--- src/rtl/fft_pkg.sv ---
// -----------------------------------------------------------------------------
// fft_pkg
// Shared definitions for the radix-2 FFT stage sequencer:
//   - seq_state_e   : sequencer FSM states
//   - *_DEFAULT     : default transform size / pipeline latency
//   - layer_width() : width of the layer index port (never below 1 bit)
//   - bfly_*()      : butterfly A/B read address and twiddle address for
//                     butterfly k of layer L
// The helpers work in 32-bit unsigned arithmetic; callers truncate to the
// address widths, which is lossless because A, B < N and tw < N/2.
// -----------------------------------------------------------------------------
package fft_pkg;

  typedef enum logic [1:0] {
    ST_IDLE  = 2'd0,
    ST_READ  = 2'd1,
    ST_DRAIN = 2'd2,
    ST_DONE  = 2'd3
  } seq_state_e;

  localparam int unsigned FFT_SIZE_DEFAULT = 8;
  localparam int unsigned PIPE_LAT_DEFAULT = 2;

  // Width needed to hold layer indices 0..log2(N)-1.
  function automatic int unsigned layer_width(input int unsigned fft_size);
    int unsigned w;
    w = $clog2($clog2(fft_size));
    return (w < 32'd1) ? 32'd1 : w;
  endfunction

  // Position of butterfly k inside its group of 2^L butterflies.
  function automatic int unsigned bfly_pos(input int unsigned k, input int unsigned layer);
    return k & ((32'd1 << layer) - 32'd1);
  endfunction

  // Upper-leg address: group index moved up one bit, position kept in the low bits.
  function automatic int unsigned bfly_addr_a(input int unsigned k, input int unsigned layer);
    return ((k >> layer) << (layer + 32'd1)) | bfly_pos(k, layer);
  endfunction

  // Lower leg sits exactly one butterfly span (2^L) above the upper leg.
  function automatic int unsigned bfly_addr_b(input int unsigned k, input int unsigned layer);
    return bfly_addr_a(k, layer) + (32'd1 << layer);
  endfunction

  // Twiddle index scales the in-group position up to the N/2-entry ROM.
  function automatic int unsigned bfly_twiddle(input int unsigned k, input int unsigned layer,
                                               input int unsigned log2n);
    return bfly_pos(k, layer) << (log2n - 32'd1 - layer);
  endfunction

endpackage

--- src/rtl/fft_delay_line.sv ---
// -----------------------------------------------------------------------------
// fft_delay_line
// Fixed-depth shift register; every stage moves one place per clock.
// Ports:
//   clk   in            clock
//   clr_n in            synchronous active-low clear of every stage
//   d     in  [WIDTH]   data entering stage 0
//   q     out [WIDTH]   data leaving the last stage (d delayed DEPTH cycles)
// -----------------------------------------------------------------------------
module fft_delay_line #(
  parameter int WIDTH = 1,
  parameter int DEPTH = 1
) (
  input  logic             clk,
  input  logic             clr_n,
  input  logic [WIDTH-1:0] d,
  output logic [WIDTH-1:0] q
);

  logic [WIDTH-1:0] stage_q [DEPTH];
  logic [WIDTH-1:0] stage_d [DEPTH];

  always_comb begin
    stage_d[0] = d;
    for (int i = 1; i < DEPTH; i++) begin
      stage_d[i] = stage_q[i-1];
    end
  end

  // NOTE: every stage is cleared, not just the strobe bit -- a stale write
  // strobe or address surviving a clear would corrupt RAM after a restart.
  always_ff @(posedge clk) begin
    if (!clr_n) begin
      for (int i = 0; i < DEPTH; i++) begin
        stage_q[i] <= '0;
      end
    end else begin
      for (int i = 0; i < DEPTH; i++) begin
        stage_q[i] <= stage_d[i];
      end
    end
  end

  assign q = stage_q[DEPTH-1];

endmodule

--- src/rtl/fft_stage_sequencer.sv ---
// -----------------------------------------------------------------------------
// fft_stage_sequencer
// Address/control sequencer for an in-place radix-2 FFT. One start pulse walks
// all log2(N) layers: N/2 read cycles per layer, then PIPE_LAT drain cycles so
// the last write of a layer lands before the next layer's first read.
// Write strobe/addresses are the read strobe/addresses delayed PIPE_LAT cycles.
//
// Ports:
//   i_CLK, i_RST_N       clock, synchronous active-low reset
//   i_start              start pulse, honoured only in IDLE
//   i_stall              (FFT_SEQ_STALL_EN only) pause issue during READ
//   o_busy               high in READ and DRAIN
//   o_done               one-cycle completion pulse
//   o_layer              current layer
//   o_rden               read strobe
//   o_rdaddr_A/_B        butterfly read addresses
//   o_rdaddr_tw          twiddle ROM address
//   o_wren               write strobe
//   o_wraddr_A/_B        butterfly write addresses
//
// Build option: define FFT_SEQ_STALL_EN to add the i_stall input.
// -----------------------------------------------------------------------------
module fft_stage_sequencer
  import fft_pkg::*;
#(
  parameter int FFT_SIZE       = FFT_SIZE_DEFAULT,
  parameter int ADDR_SIZE      = $clog2(FFT_SIZE),
  parameter int TWID_ADDR_SIZE = $clog2(FFT_SIZE / 2),
  parameter int PIPE_LAT       = PIPE_LAT_DEFAULT
) (
  input  logic                                i_CLK,
  input  logic                                i_RST_N,
  input  logic                                i_start,
`ifdef FFT_SEQ_STALL_EN
  input  logic                                i_stall,
`endif
  output logic                                o_busy,
  output logic                                o_done,
  output logic [layer_width(FFT_SIZE)-1:0]    o_layer,
  output logic                                o_rden,
  output logic [ADDR_SIZE-1:0]                o_rdaddr_A,
  output logic [ADDR_SIZE-1:0]                o_rdaddr_B,
  output logic [TWID_ADDR_SIZE-1:0]           o_rdaddr_tw,
  output logic                                o_wren,
  output logic [ADDR_SIZE-1:0]                o_wraddr_A,
  output logic [ADDR_SIZE-1:0]                o_wraddr_B
);

  localparam int LOG2N   = $clog2(FFT_SIZE);
  localparam int LAYER_W = layer_width(FFT_SIZE);
  localparam int K_W     = ADDR_SIZE - 1;
  localparam int DRAIN_W = (PIPE_LAT > 1) ? $clog2(PIPE_LAT) : 1;
  localparam int DL_W    = 1 + 2 * ADDR_SIZE;

  localparam logic [K_W-1:0]     K_LAST     = K_W'(FFT_SIZE / 2 - 1);
  localparam logic [LAYER_W-1:0] LAYER_LAST = LAYER_W'(LOG2N - 1);
  localparam logic [DRAIN_W-1:0] DRAIN_LAST = DRAIN_W'(PIPE_LAT - 1);

  seq_state_e                state_q, state_d;
  logic [K_W-1:0]            k_q, k_d;
  logic [LAYER_W-1:0]        layer_q, layer_d;
  logic [DRAIN_W-1:0]        drain_q, drain_d;
  logic                      busy_q, busy_d;
  logic                      done_q, done_d;
  logic                      rden_q, rden_d;
  logic [ADDR_SIZE-1:0]      rdaddr_a_q, rdaddr_a_d;
  logic [ADDR_SIZE-1:0]      rdaddr_b_q, rdaddr_b_d;
  logic [TWID_ADDR_SIZE-1:0] rdaddr_tw_q, rdaddr_tw_d;
  logic                      stall_req;
  logic [DL_W-1:0]           dl_out;

`ifdef FFT_SEQ_STALL_EN
  assign stall_req = i_stall;
`else
  assign stall_req = 1'b0;
`endif

  // State and counters describe the cycle the outputs are showing; every
  // butterfly shown in READ has already been issued, so a stall just repeats
  // the current addresses with the strobe low and resumes at k+1.
  // NOTE: every signal gets a default before the case so no path leaves one
  // unassigned, which would otherwise infer a latch.
  always_comb begin
    state_d     = state_q;
    k_d         = k_q;
    layer_d     = layer_q;
    drain_d     = drain_q;
    rden_d      = 1'b0;
    rdaddr_a_d  = '0;
    rdaddr_b_d  = '0;
    rdaddr_tw_d = '0;

    case (state_q)
      ST_IDLE: begin
        if (i_start) begin
          state_d = ST_READ;
          k_d     = '0;
          layer_d = '0;
          rden_d  = 1'b1;
        end
      end
      ST_READ: begin
        if (k_q == K_LAST) begin
          state_d = ST_DRAIN;
          drain_d = '0;
        end else if (stall_req) begin
          rden_d = 1'b0;
        end else begin
          k_d    = k_q + K_W'(1);
          rden_d = 1'b1;
        end
      end
      ST_DRAIN: begin
        if (drain_q == DRAIN_LAST) begin
          if (layer_q == LAYER_LAST) begin
            state_d = ST_DONE;
          end else begin
            state_d = ST_READ;
            layer_d = layer_q + LAYER_W'(1);
            k_d     = '0;
            rden_d  = 1'b1;
          end
        end else begin
          drain_d = drain_q + DRAIN_W'(1);
        end
      end
      ST_DONE: begin
        state_d = ST_IDLE;
        k_d     = '0;
        layer_d = '0;
      end
      default: state_d = ST_IDLE;
    endcase

    if (state_d == ST_READ) begin
      rdaddr_a_d  = ADDR_SIZE'(bfly_addr_a(32'(k_d), 32'(layer_d)));
      rdaddr_b_d  = ADDR_SIZE'(bfly_addr_b(32'(k_d), 32'(layer_d)));
      rdaddr_tw_d = TWID_ADDR_SIZE'(bfly_twiddle(32'(k_d), 32'(layer_d), LOG2N));
    end

    busy_d = (state_d == ST_READ) || (state_d == ST_DRAIN);
    done_d = (state_d == ST_DONE);
  end

  // NOTE: state updates use non-blocking assignments so every flop samples
  // the pre-edge values regardless of statement order.
  always_ff @(posedge i_CLK) begin
    if (!i_RST_N) begin
      state_q     <= ST_IDLE;
      k_q         <= '0;
      layer_q     <= '0;
      drain_q     <= '0;
      busy_q      <= 1'b0;
      done_q      <= 1'b0;
      rden_q      <= 1'b0;
      rdaddr_a_q  <= '0;
      rdaddr_b_q  <= '0;
      rdaddr_tw_q <= '0;
    end else begin
      state_q     <= state_d;
      k_q         <= k_d;
      layer_q     <= layer_d;
      drain_q     <= drain_d;
      busy_q      <= busy_d;
      done_q      <= done_d;
      rden_q      <= rden_d;
      rdaddr_a_q  <= rdaddr_a_d;
      rdaddr_b_q  <= rdaddr_b_d;
      rdaddr_tw_q <= rdaddr_tw_d;
    end
  end

  // Write side mirrors the registered read side PIPE_LAT cycles later.
  fft_delay_line #(
    .WIDTH(DL_W),
    .DEPTH(PIPE_LAT)
  ) u_wr_delay (
    .clk   (i_CLK),
    .clr_n (i_RST_N),
    .d     ({rden_q, rdaddr_a_q, rdaddr_b_q}),
    .q     (dl_out)
  );

  assign o_busy      = busy_q;
  assign o_done      = done_q;
  assign o_layer     = layer_q;
  assign o_rden      = rden_q;
  assign o_rdaddr_A  = rdaddr_a_q;
  assign o_rdaddr_B  = rdaddr_b_q;
  assign o_rdaddr_tw = rdaddr_tw_q;
  assign o_wren      = dl_out[DL_W-1];
  assign o_wraddr_A  = dl_out[2*ADDR_SIZE-1:ADDR_SIZE];
  assign o_wraddr_B  = dl_out[ADDR_SIZE-1:0];

endmodule

--- config.mk ---
export PLATFORM = asap7
export DESIGN_NAME = fft_stage_sequencer
export DESIGN_NICKNAME = d
export VERILOG_FILES = /design/src/rtl/fft_pkg.sv /design/src/rtl/fft_delay_line.sv /design/src/rtl/fft_stage_sequencer.sv
export SDC_FILE = /design/constraint.sdc
export NUM_CORES = 1
export LEC_CHECK = 0
export ABC_CLOCK_PERIOD_IN_PS = 309
export BUFFER_PORTS_ARGS = -buffer_cell BUFx2_ASAP7_75t_R
export CAP_MARGIN = 20
export CORE_MARGIN = 0.5
export CORE_UTILIZATION = 55
export CORNER = TC
export CTS_CLUSTER_SIZE = 8
export DETAILED_ROUTE_END_ITERATION = 8
export PLACE_DENSITY = 0.79
export SLEW_MARGIN = 20
export SYNTH_ARGS = -nofsm -noshare
export SYNTH_HDL_FRONTEND = slang
export SYNTH_SLANG_ARGS = --single-unit
--- constraint.sdc ---
# times in ps, capacitances in fF
create_clock -name i_CLK -period 309 [get_ports i_CLK]
set_clock_uncertainty 10 [all_clocks]
set_input_delay 30.9 -clock i_CLK [delete_from_list [all_inputs] [get_ports i_CLK]]
set_output_delay 30.9 -clock i_CLK [all_outputs]
set_load 2 [all_outputs]
After elaboration in Yosys (flattened, before gate mapping). Memories as Yosys holds them, arrays and structs flattened. Cells that the tools add are included. Widths: inputs -> output; s select.

Flip-flop bits (word level): 18. Latch bits: 0. RAM bits: 14. Memory bits (read-only): 0. Word-level logic and storage cells: 66. Memories kept: 1.

Add/sub/neg operators: 7. Multiply operators: 0. Div/mod/pow operators: 0. Magnitude comparators: 0. Eq/ne operators: 9. Shift-type cells: 4. Muxes and demuxes: 26. Bitwise logic cells: 4. Reductions and logical operators: 5.

Memories: u_wr_delay.stage_q (depth 2, bits a word 7, read ports 2, clocked after memory_dff 0, wr ports 2, line fft_delay_line.sv:20) `logic [WIDTH-1:0] stage_q [DEPTH];`.

Operators with widths (count): $and 2x32->32 (1); $shl 1x2->32 const A (1); $shl 32x3->3 (1); $shl 32x32->2 (1); $shr 2x2->32 (1); $sub 32x1->32 const B (1); $mux 2 (11); $pmux 2 s4 (2); $mux 7 (2); $eq 2x2->1 const B (6); $mux 1 (8); $pmux 2 s3 (1); $add 2x1->2 const B (2); $eq 2x1->1 const B (2); $reduce_and 2->1 (2); $add 2x1->3 const B (1); $add 3x3->3 (1); $or 3x3->3 (1); $pmux 1 s3 (1); $sub 2x2->3 const A (1); $logic_not 2->1 (1); $ne 2x2->1 const B (1); $or 1x1->1 (2); $pmux 1 s2 (1); other kinds (3) (3).

Depth between registers and ports, before layout. Gate-level depths: netlist of run 1.

Word-level depth: 9. Mapped depth: 6. Gate-level depth less buffers: 6.

Modules after synthesis. A second synthesis of run 1 with hierarchy kept.

Cells, all modules: 138. Area total of the unflattened synthesis: 19.100 sq um.

By module, submodules not included: fft_stage_sequencer (times used 1, cells an instance 95, area an instance 12.335 sq um); fft_delay_line (times used 1, cells an instance 43, area an instance 6.765 sq um).

Worst setup path after synthesis of run 1. No wires, ideal clock.

Path type: register -> register. Start point: register state_q[0]. End point: register rdaddr_a_q[0], in the netlist o_rdaddr_A[0]. Library setup time: 6.8 ps. Arrival: 235.2 ps. Path slack: 57.0 ps. Cell stages (with the launch flop): 7. Buffers on the path: 1. Path through: DFFHQNx1 -> OR3x1 -> OA211x2 -> AO21x2 -> AND3x1 -> BUFx6f -> OA211x2.

Cells in the longest elaborated chain, start to end: 6. Elaborated cells between the ends (all ways): 19. Classes of those cells: 2 x add/sub; 4 x eq/ne; 3 x shift; 6 x mux; 2 x bitwise; 2 x reduce/logical.

RTL lines: from (decl) (line fft_stage_sequencer.sv:59) `seq_state_e state_q, state_d;`; from (signal assigned) (line fft_stage_sequencer.sv:160) `state_q <= state_d;`; $eq 2x2->1 / $logic_not 2->1 (equally long branches) (line fft_stage_sequencer.sv:93) `case (state_q)`; $pmux 2 s3 (line fft_stage_sequencer.sv:93); $shl 1x2->32; $sub 32x1->32; $and 2x32->32; $or 3x3->3 (line fft_pkg.sv:38) `return ((k >> layer) << (layer + 32'd1)) | bfly_pos(k, layer);`; to (signal assigned) (line fft_stage_sequencer.sv:167) `rdaddr_a_q <= rdaddr_a_d;`; to (decl) (line fft_stage_sequencer.sv:66) `logic [ADDR_SIZE-1:0] rdaddr_a_q, rdaddr_a_d;`.

Parallel ways exist; a longest one is shown, timed or not. A chain may end at the register's enable or synchronous reset.

Worst setup path in the final report of run 1. Same ends and word-level chain as after synthesis.

==> flow_summary.toml, run 1 <==
[floorplan]
start_util = 0.5894
fp.dieArea_um2 = 44.89
rows = 20
die-height_um = 6.700
ios = 23
core_area_um2 = 30.33
fp.dieW_um = 6.700

[synthesis]
syn_area_um2 = 17.88
ys_seq_area_frac = 0.5220
synth_nets = 144
syn-instance-count = 141
synth_cell_type_count = 19
synth_top_area_cell = "DFFHQNx1"
synth_top_area_frac = 0.5220
synth.area.top_cells = "DFFHQNx1, AND2x2, INVx1"
yosys_warnings = 1
ys_ff_latch = 32
avgSynthCellArea_um2 = 0.1268

[sta]
setup_viol = 0
max_clock_freq_mhz = 3691
rsz0062_at_grt = "no"
drv_slew = 0
fin_ws_ps = 38.10
hold_ws_ps = 14.79
relSlewSlack = 0.7729
period_minus_slack_ps = 270.9
setup_tns_ps = 0
tightest_slew_ps = 72.68
fin_crit_sh = 0.8767
hold_viol = 0

[final_layout]
multi_input_area_um2 = 6.371
fin_cells = 202
nets = 164
fillCellCount = 162
seqCellArea_um2 = 9.331
final_common_cell = "INVx1"
drive_gt1_frac = 0.4691
synthToLayoutAreaGrowth_pct = 15.42
n_antenna_cell = 0
utilization = 0.6803
layout_common_cells = "INVx1, DFFHQNx1, BUFx2"

[clock_network]
cts_setup_buffers = 0
path_clk_slew_ps = 30
cts-root-buf = "BUFx2"
cts_hold_buf = 0
cts_resized = 0
ctsLongestPathBuffers = 2
h-tree-depth = 2
cts_buffers = 5
cts_tree = "done"
clock_latency_ps = 51
clock_sinks = 32

[routing]
m2_length_um = 82
antenna_left = 0
drt_wl_total_um = 227
dr_total_vias = 1045
via_per_inst = 5.173
wire_per_inst_um = 1.124
wl_m4_um = 21
first_iter_violations = 23
drc_errors = 0
dr.pass1.iters = 2
dr_wl_m3_um = 112

[flow_run]
max_cap_viol_count = 0

[place]
dp_hpwl_um = 165.8
place_ws_ps = 44.63
port_buffers = 22
dp_cells = 194
place.gp.congestion = 0.4903

[worst_setup_path]
critPathLaunchType = "register"
critPathCaptureType = "register"
arrival_ps = 309
cp_max_fo = 9
critPathRequiredTime_ps = 348
path_class = "register to register"

[hold_path]
hold_class = "primary input to register"

[power]
p_per_area_nw_per_um2 = 10620
peakVddDrop_v = 0.006254
power.leakage_nw = 19.62

[status]
status = "finished clean"

[grt]
gr-total-overflow = 0
grt_pass1_vias = 981
grt_pass1_wl_um = 397
grt_max_degree = 24
grtUsageTotal = 0.07479
==> through the flow <==
stage	power [mW]	cell area, um2
after floorplan	0.1475	17.88
after detailed placement	0.1496	19.92
after global placement	0.1493	19.92
after global routing	0.2248	20.63
after CTS	0.2203	20.63
final	0.2191	20.63
==> critical path: stages, from the launching register on <==
cell,delay [ps]
DFFHQNx1,73
OR3x1,34
OA211x2,37
AO21x2,30
AND3x1,36
OA211x2,50
==> registers in the layout (all words and copies together) (netlist names) <==
register	count
o_rdaddr_A	3
k_q	2
drain_q	1
o_busy	1
o_rden	1
u_wr_delay.stage_q	14
o_rdaddr_B	3
o_done	1
o_layer	2
o_rdaddr_tw	2
state_q	2
==> logic make-up after synthesis <==
logic type,synth area share
flops,0.5220
xor+xnor,0.008972
compound gates,0.1436
buf+inv,0.1215
simple gates,0.2039
==> routing by layer <==
layer | vias to the layer above | track usage | part of all wire
M1 | 465 | - | -
M2 | 501 | 0.1500 | 0.36
M3 | 61 | 0.1451 | 0.49
M4 | 18 | 0.02918 | 0.093
M5 | 0 | 0.04695 | 0.044
M6 | 0 | 0 | 0
M7 | - | 0 | 0
==> final timing paths <==
kind | start | to | slack (ps) | cells after the start
worst min register to register | u_wr_delay.stage_q[0][4] | u_wr_delay.stage_q[0][11] | 47 | 2
worst max-delay path | state_q[0] | o_rdaddr_A[0] | 38 | 5
worst min-delay path | i_RST_N | u_wr_delay.stage_q[0][13] | 15 | 2
worst max register to register | state_q[0] | o_rdaddr_A[0] | 38 | 5
==> cell type report <==
cell class	instances	share of cell area
inverters	33	0.06996
multi-input cells	67	0.3088
clock buffers	7	0.03110
flip-flops and latches	32	0.4523
clock inverters	1	0.003534
repair buffers	22	0.07774
well taps	40	0.05654
==> where the power goes <==
part / total (mW) / internal (mW) / switching, mW / leakage (nW)
clock network: 0.0748 / 0.0344 / 0.0404 / 0.793
registers: 0.127 / 0.126 / 0.00159 / 7.09
logic: 0.0172 / 0.00857 / 0.00862 / 11.7
==> synth_stat cells <==
cell type,number
AND2x2,27
AND3x1,7
AND4x2,1
AO21x1,7
AO21x2,1
AO32x1,1
AOI21x1,1
BUFx2,8
BUFx6f,1
DFFHQNx1,32
INVx1,33
NAND2x1,2
OA211x2,5
OA21x2,9
OAI21x1,1
OR2x2,1
OR3x1,2
OR4x2,1
XOR2x2,1
Power figures use the tool's default switching activity.
==> run 2: changes to the inputs <==
--- a/config.mk
+++ b/config.mk
@@ -9,11 +9,11 @@
 export BUFFER_PORTS_ARGS = -buffer_cell BUFx2_ASAP7_75t_R
 export CAP_MARGIN = 20
 export CORE_MARGIN = 0.5
-export CORE_UTILIZATION = 55
+export CORE_UTILIZATION = 50
 export CORNER = TC
 export CTS_CLUSTER_SIZE = 8
 export DETAILED_ROUTE_END_ITERATION = 8
-export PLACE_DENSITY = 0.79
+export PLACE_DENSITY = 0.73
 export SLEW_MARGIN = 20
 export SYNTH_ARGS = -nofsm -noshare
 export SYNTH_HDL_FRONTEND = slang
==> run 2 against run 1 <==
Compared with the run above:
- worst setup slack worse by 0.98 ps
- first-iteration DRC count up 8.7%
- non-clock buffer count unchanged
- clock power up 43%
- sequential share of layout area down 0.91 points
- utilization down 4.9 points
- critical path depth unchanged
- design area up 2.0%
- sequential cell count unchanged
- combinational power about the same
- count of clock-buffer cells in the layout unchanged
- die area up 8.5%
- critical path type unchanged
- critical endpoint unchanged
- highest routed layer unchanged
==> flow_summary.toml, run 2 (synthesized netlist as in run 1, its figures left out) <==
[final_layout]
largest_register_ffs = 14
largest_register = "u_wr_delay.stage_q"
n_antenna_cell = 0
utilization = 0.6308
final_common_cell = "INVx1"
fin_cells = 204
fillCellCount = 180
nets = 164
drive_gt1_frac = 0.4691
synthToLayoutAreaGrowth_pct = 17.78
fin_area_um2 = 21.05
layout_common_cells = "INVx1, DFFHQNx1, AND2x2, BUFx2, OA21x2"

[flow_run]
max_cap_viol_count = 0

[sta]
fin_crit_sh = 0.8799
hold_ws_ps = 13.51
tightest_slew_ps = 74.76
period_minus_slack_ps = 271.9
rsz0062_at_grt = "no"
max_clock_freq_mhz = 3678
drv_slew = 0
relSlewSlack = 0.7664
hold_viol = 0
setup_viol = 0
setup_tns_ps = 0

[clock_network]
cts_setup_buffers = 0
cts_hold_buf = 0
clock_sinks = 32
cts_buffers = 5
cts_tree = "done"
ctsLongestPathBuffers = 2
path_clk_slew_ps = 33
cts-root-buf = "BUFx2"
cts_resized = 0
h-tree-depth = 2
clock_latency_ps = 52

[routing]
dr_wl_m3_um = 105
drc_errors = 0
top_layer = "M5"
dr.pass1.iters = 4
drt_wl_total_um = 223
first_iter_violations = 25
via_per_inst = 5.142
m2_length_um = 85
wire_per_inst_um = 1.093
wl_m4_um = 22
antenna_left = 0
dr_total_vias = 1049

[worst_setup_path]
critPathRequiredTime_ps = 348
path_class = "register to register"
cp_max_fo = 9
critPathCaptureType = "register"
critPathLaunchType = "register"
arrival_ps = 310

[grt]
grtUsageTotal = 0.06729
grt_pass1_vias = 1020
grt_pass1_wl_um = 403
gr-total-overflow = 0
grt_max_degree = 24

[floorplan]
core_area_um2 = 33.37
die-height_um = 6.979
fp.dieArea_um2 = 48.71
ios = 23
fp.dieW_um = 6.979
start_util = 0.5356
rows = 21

[place]
dp_cells = 196
port_buffers = 22
dpl_cell_area_um2 = 19.97
place.gp.congestion = 0.5013
dp_hpwl_um = 170.4

[power]
peakVddDrop_v = 0.008795
power.leakage_nw = 20.27
p_per_area_nw_per_um2 = 11920

[hold_path]
hold_class = "primary input to register"

[status]
status = "finished clean"
-- run 2: power breakdown --
part | total [mW] | switching, mW | internal [mW]
Sequential | 0.127 | 0.00155 | 0.125
Combinational | 0.0172 | 0.00859 | 0.00857
Clock | 0.107 | 0.0435 | 0.0633
Total | 0.251 | 0.0537 | 0.197
-- run 2: through the flow --
| step | total power [mW] | worst slack, ps |
|---|---|---|
| 5_1_grt | 0.2571 | 30.15 |
| 3_3_place_gp | 0.1493 | 48.09 |
| 3_5_place_dp | 0.1496 | 43.92 |
| 6_report | 0.2510 | 37.12 |
| 4_1_cts | 0.2524 | 37.62 |
| 2_1_floorplan | 0.1475 | 56.98 |
-- run 2: per-layer routing --
layer | vias up | track usage
M6 | 0 | 0
M2 | 519 | 0.1286
M1 | 465 | -
M4 | 17 | 0.04553
M7 | - | 0
M5 | 0 | 0.03327
M3 | 48 | 0.1271
-- run 2: area by class of cell --
class                   count  area (um2)  share of cell area
multi-input cells          67       6.371              0.3026
inverters                  33       1.443             0.06856
clock buffers               7       1.006             0.04778
well taps                  42       1.225             0.05817
flip-flops and latches     32       9.331              0.4432
repair buffers             22       1.604             0.07618
clock inverters             1     0.07290            0.003463
-- run 2: final timing paths --
check | endpoint | from | depth (start not counted) | slack [ps]
max reg2reg | o_rdaddr_A[0] | state_q[0] | 5 | 37
min | u_wr_delay.stage_q[0][6] | i_RST_N | 2 | 14
max | o_rdaddr_A[0] | state_q[0] | 5 | 37
min reg2reg | u_wr_delay.stage_q[0][12] | u_wr_delay.stage_q[0][5] | 2 | 45
-- run 2: critical path: stages, from the launching register on --
cell and delay (ps):
DFFHQNx1 73, OR3x1 34, OA211x2 37, AO21x2 30, AND3x1 35, OA211x2 49
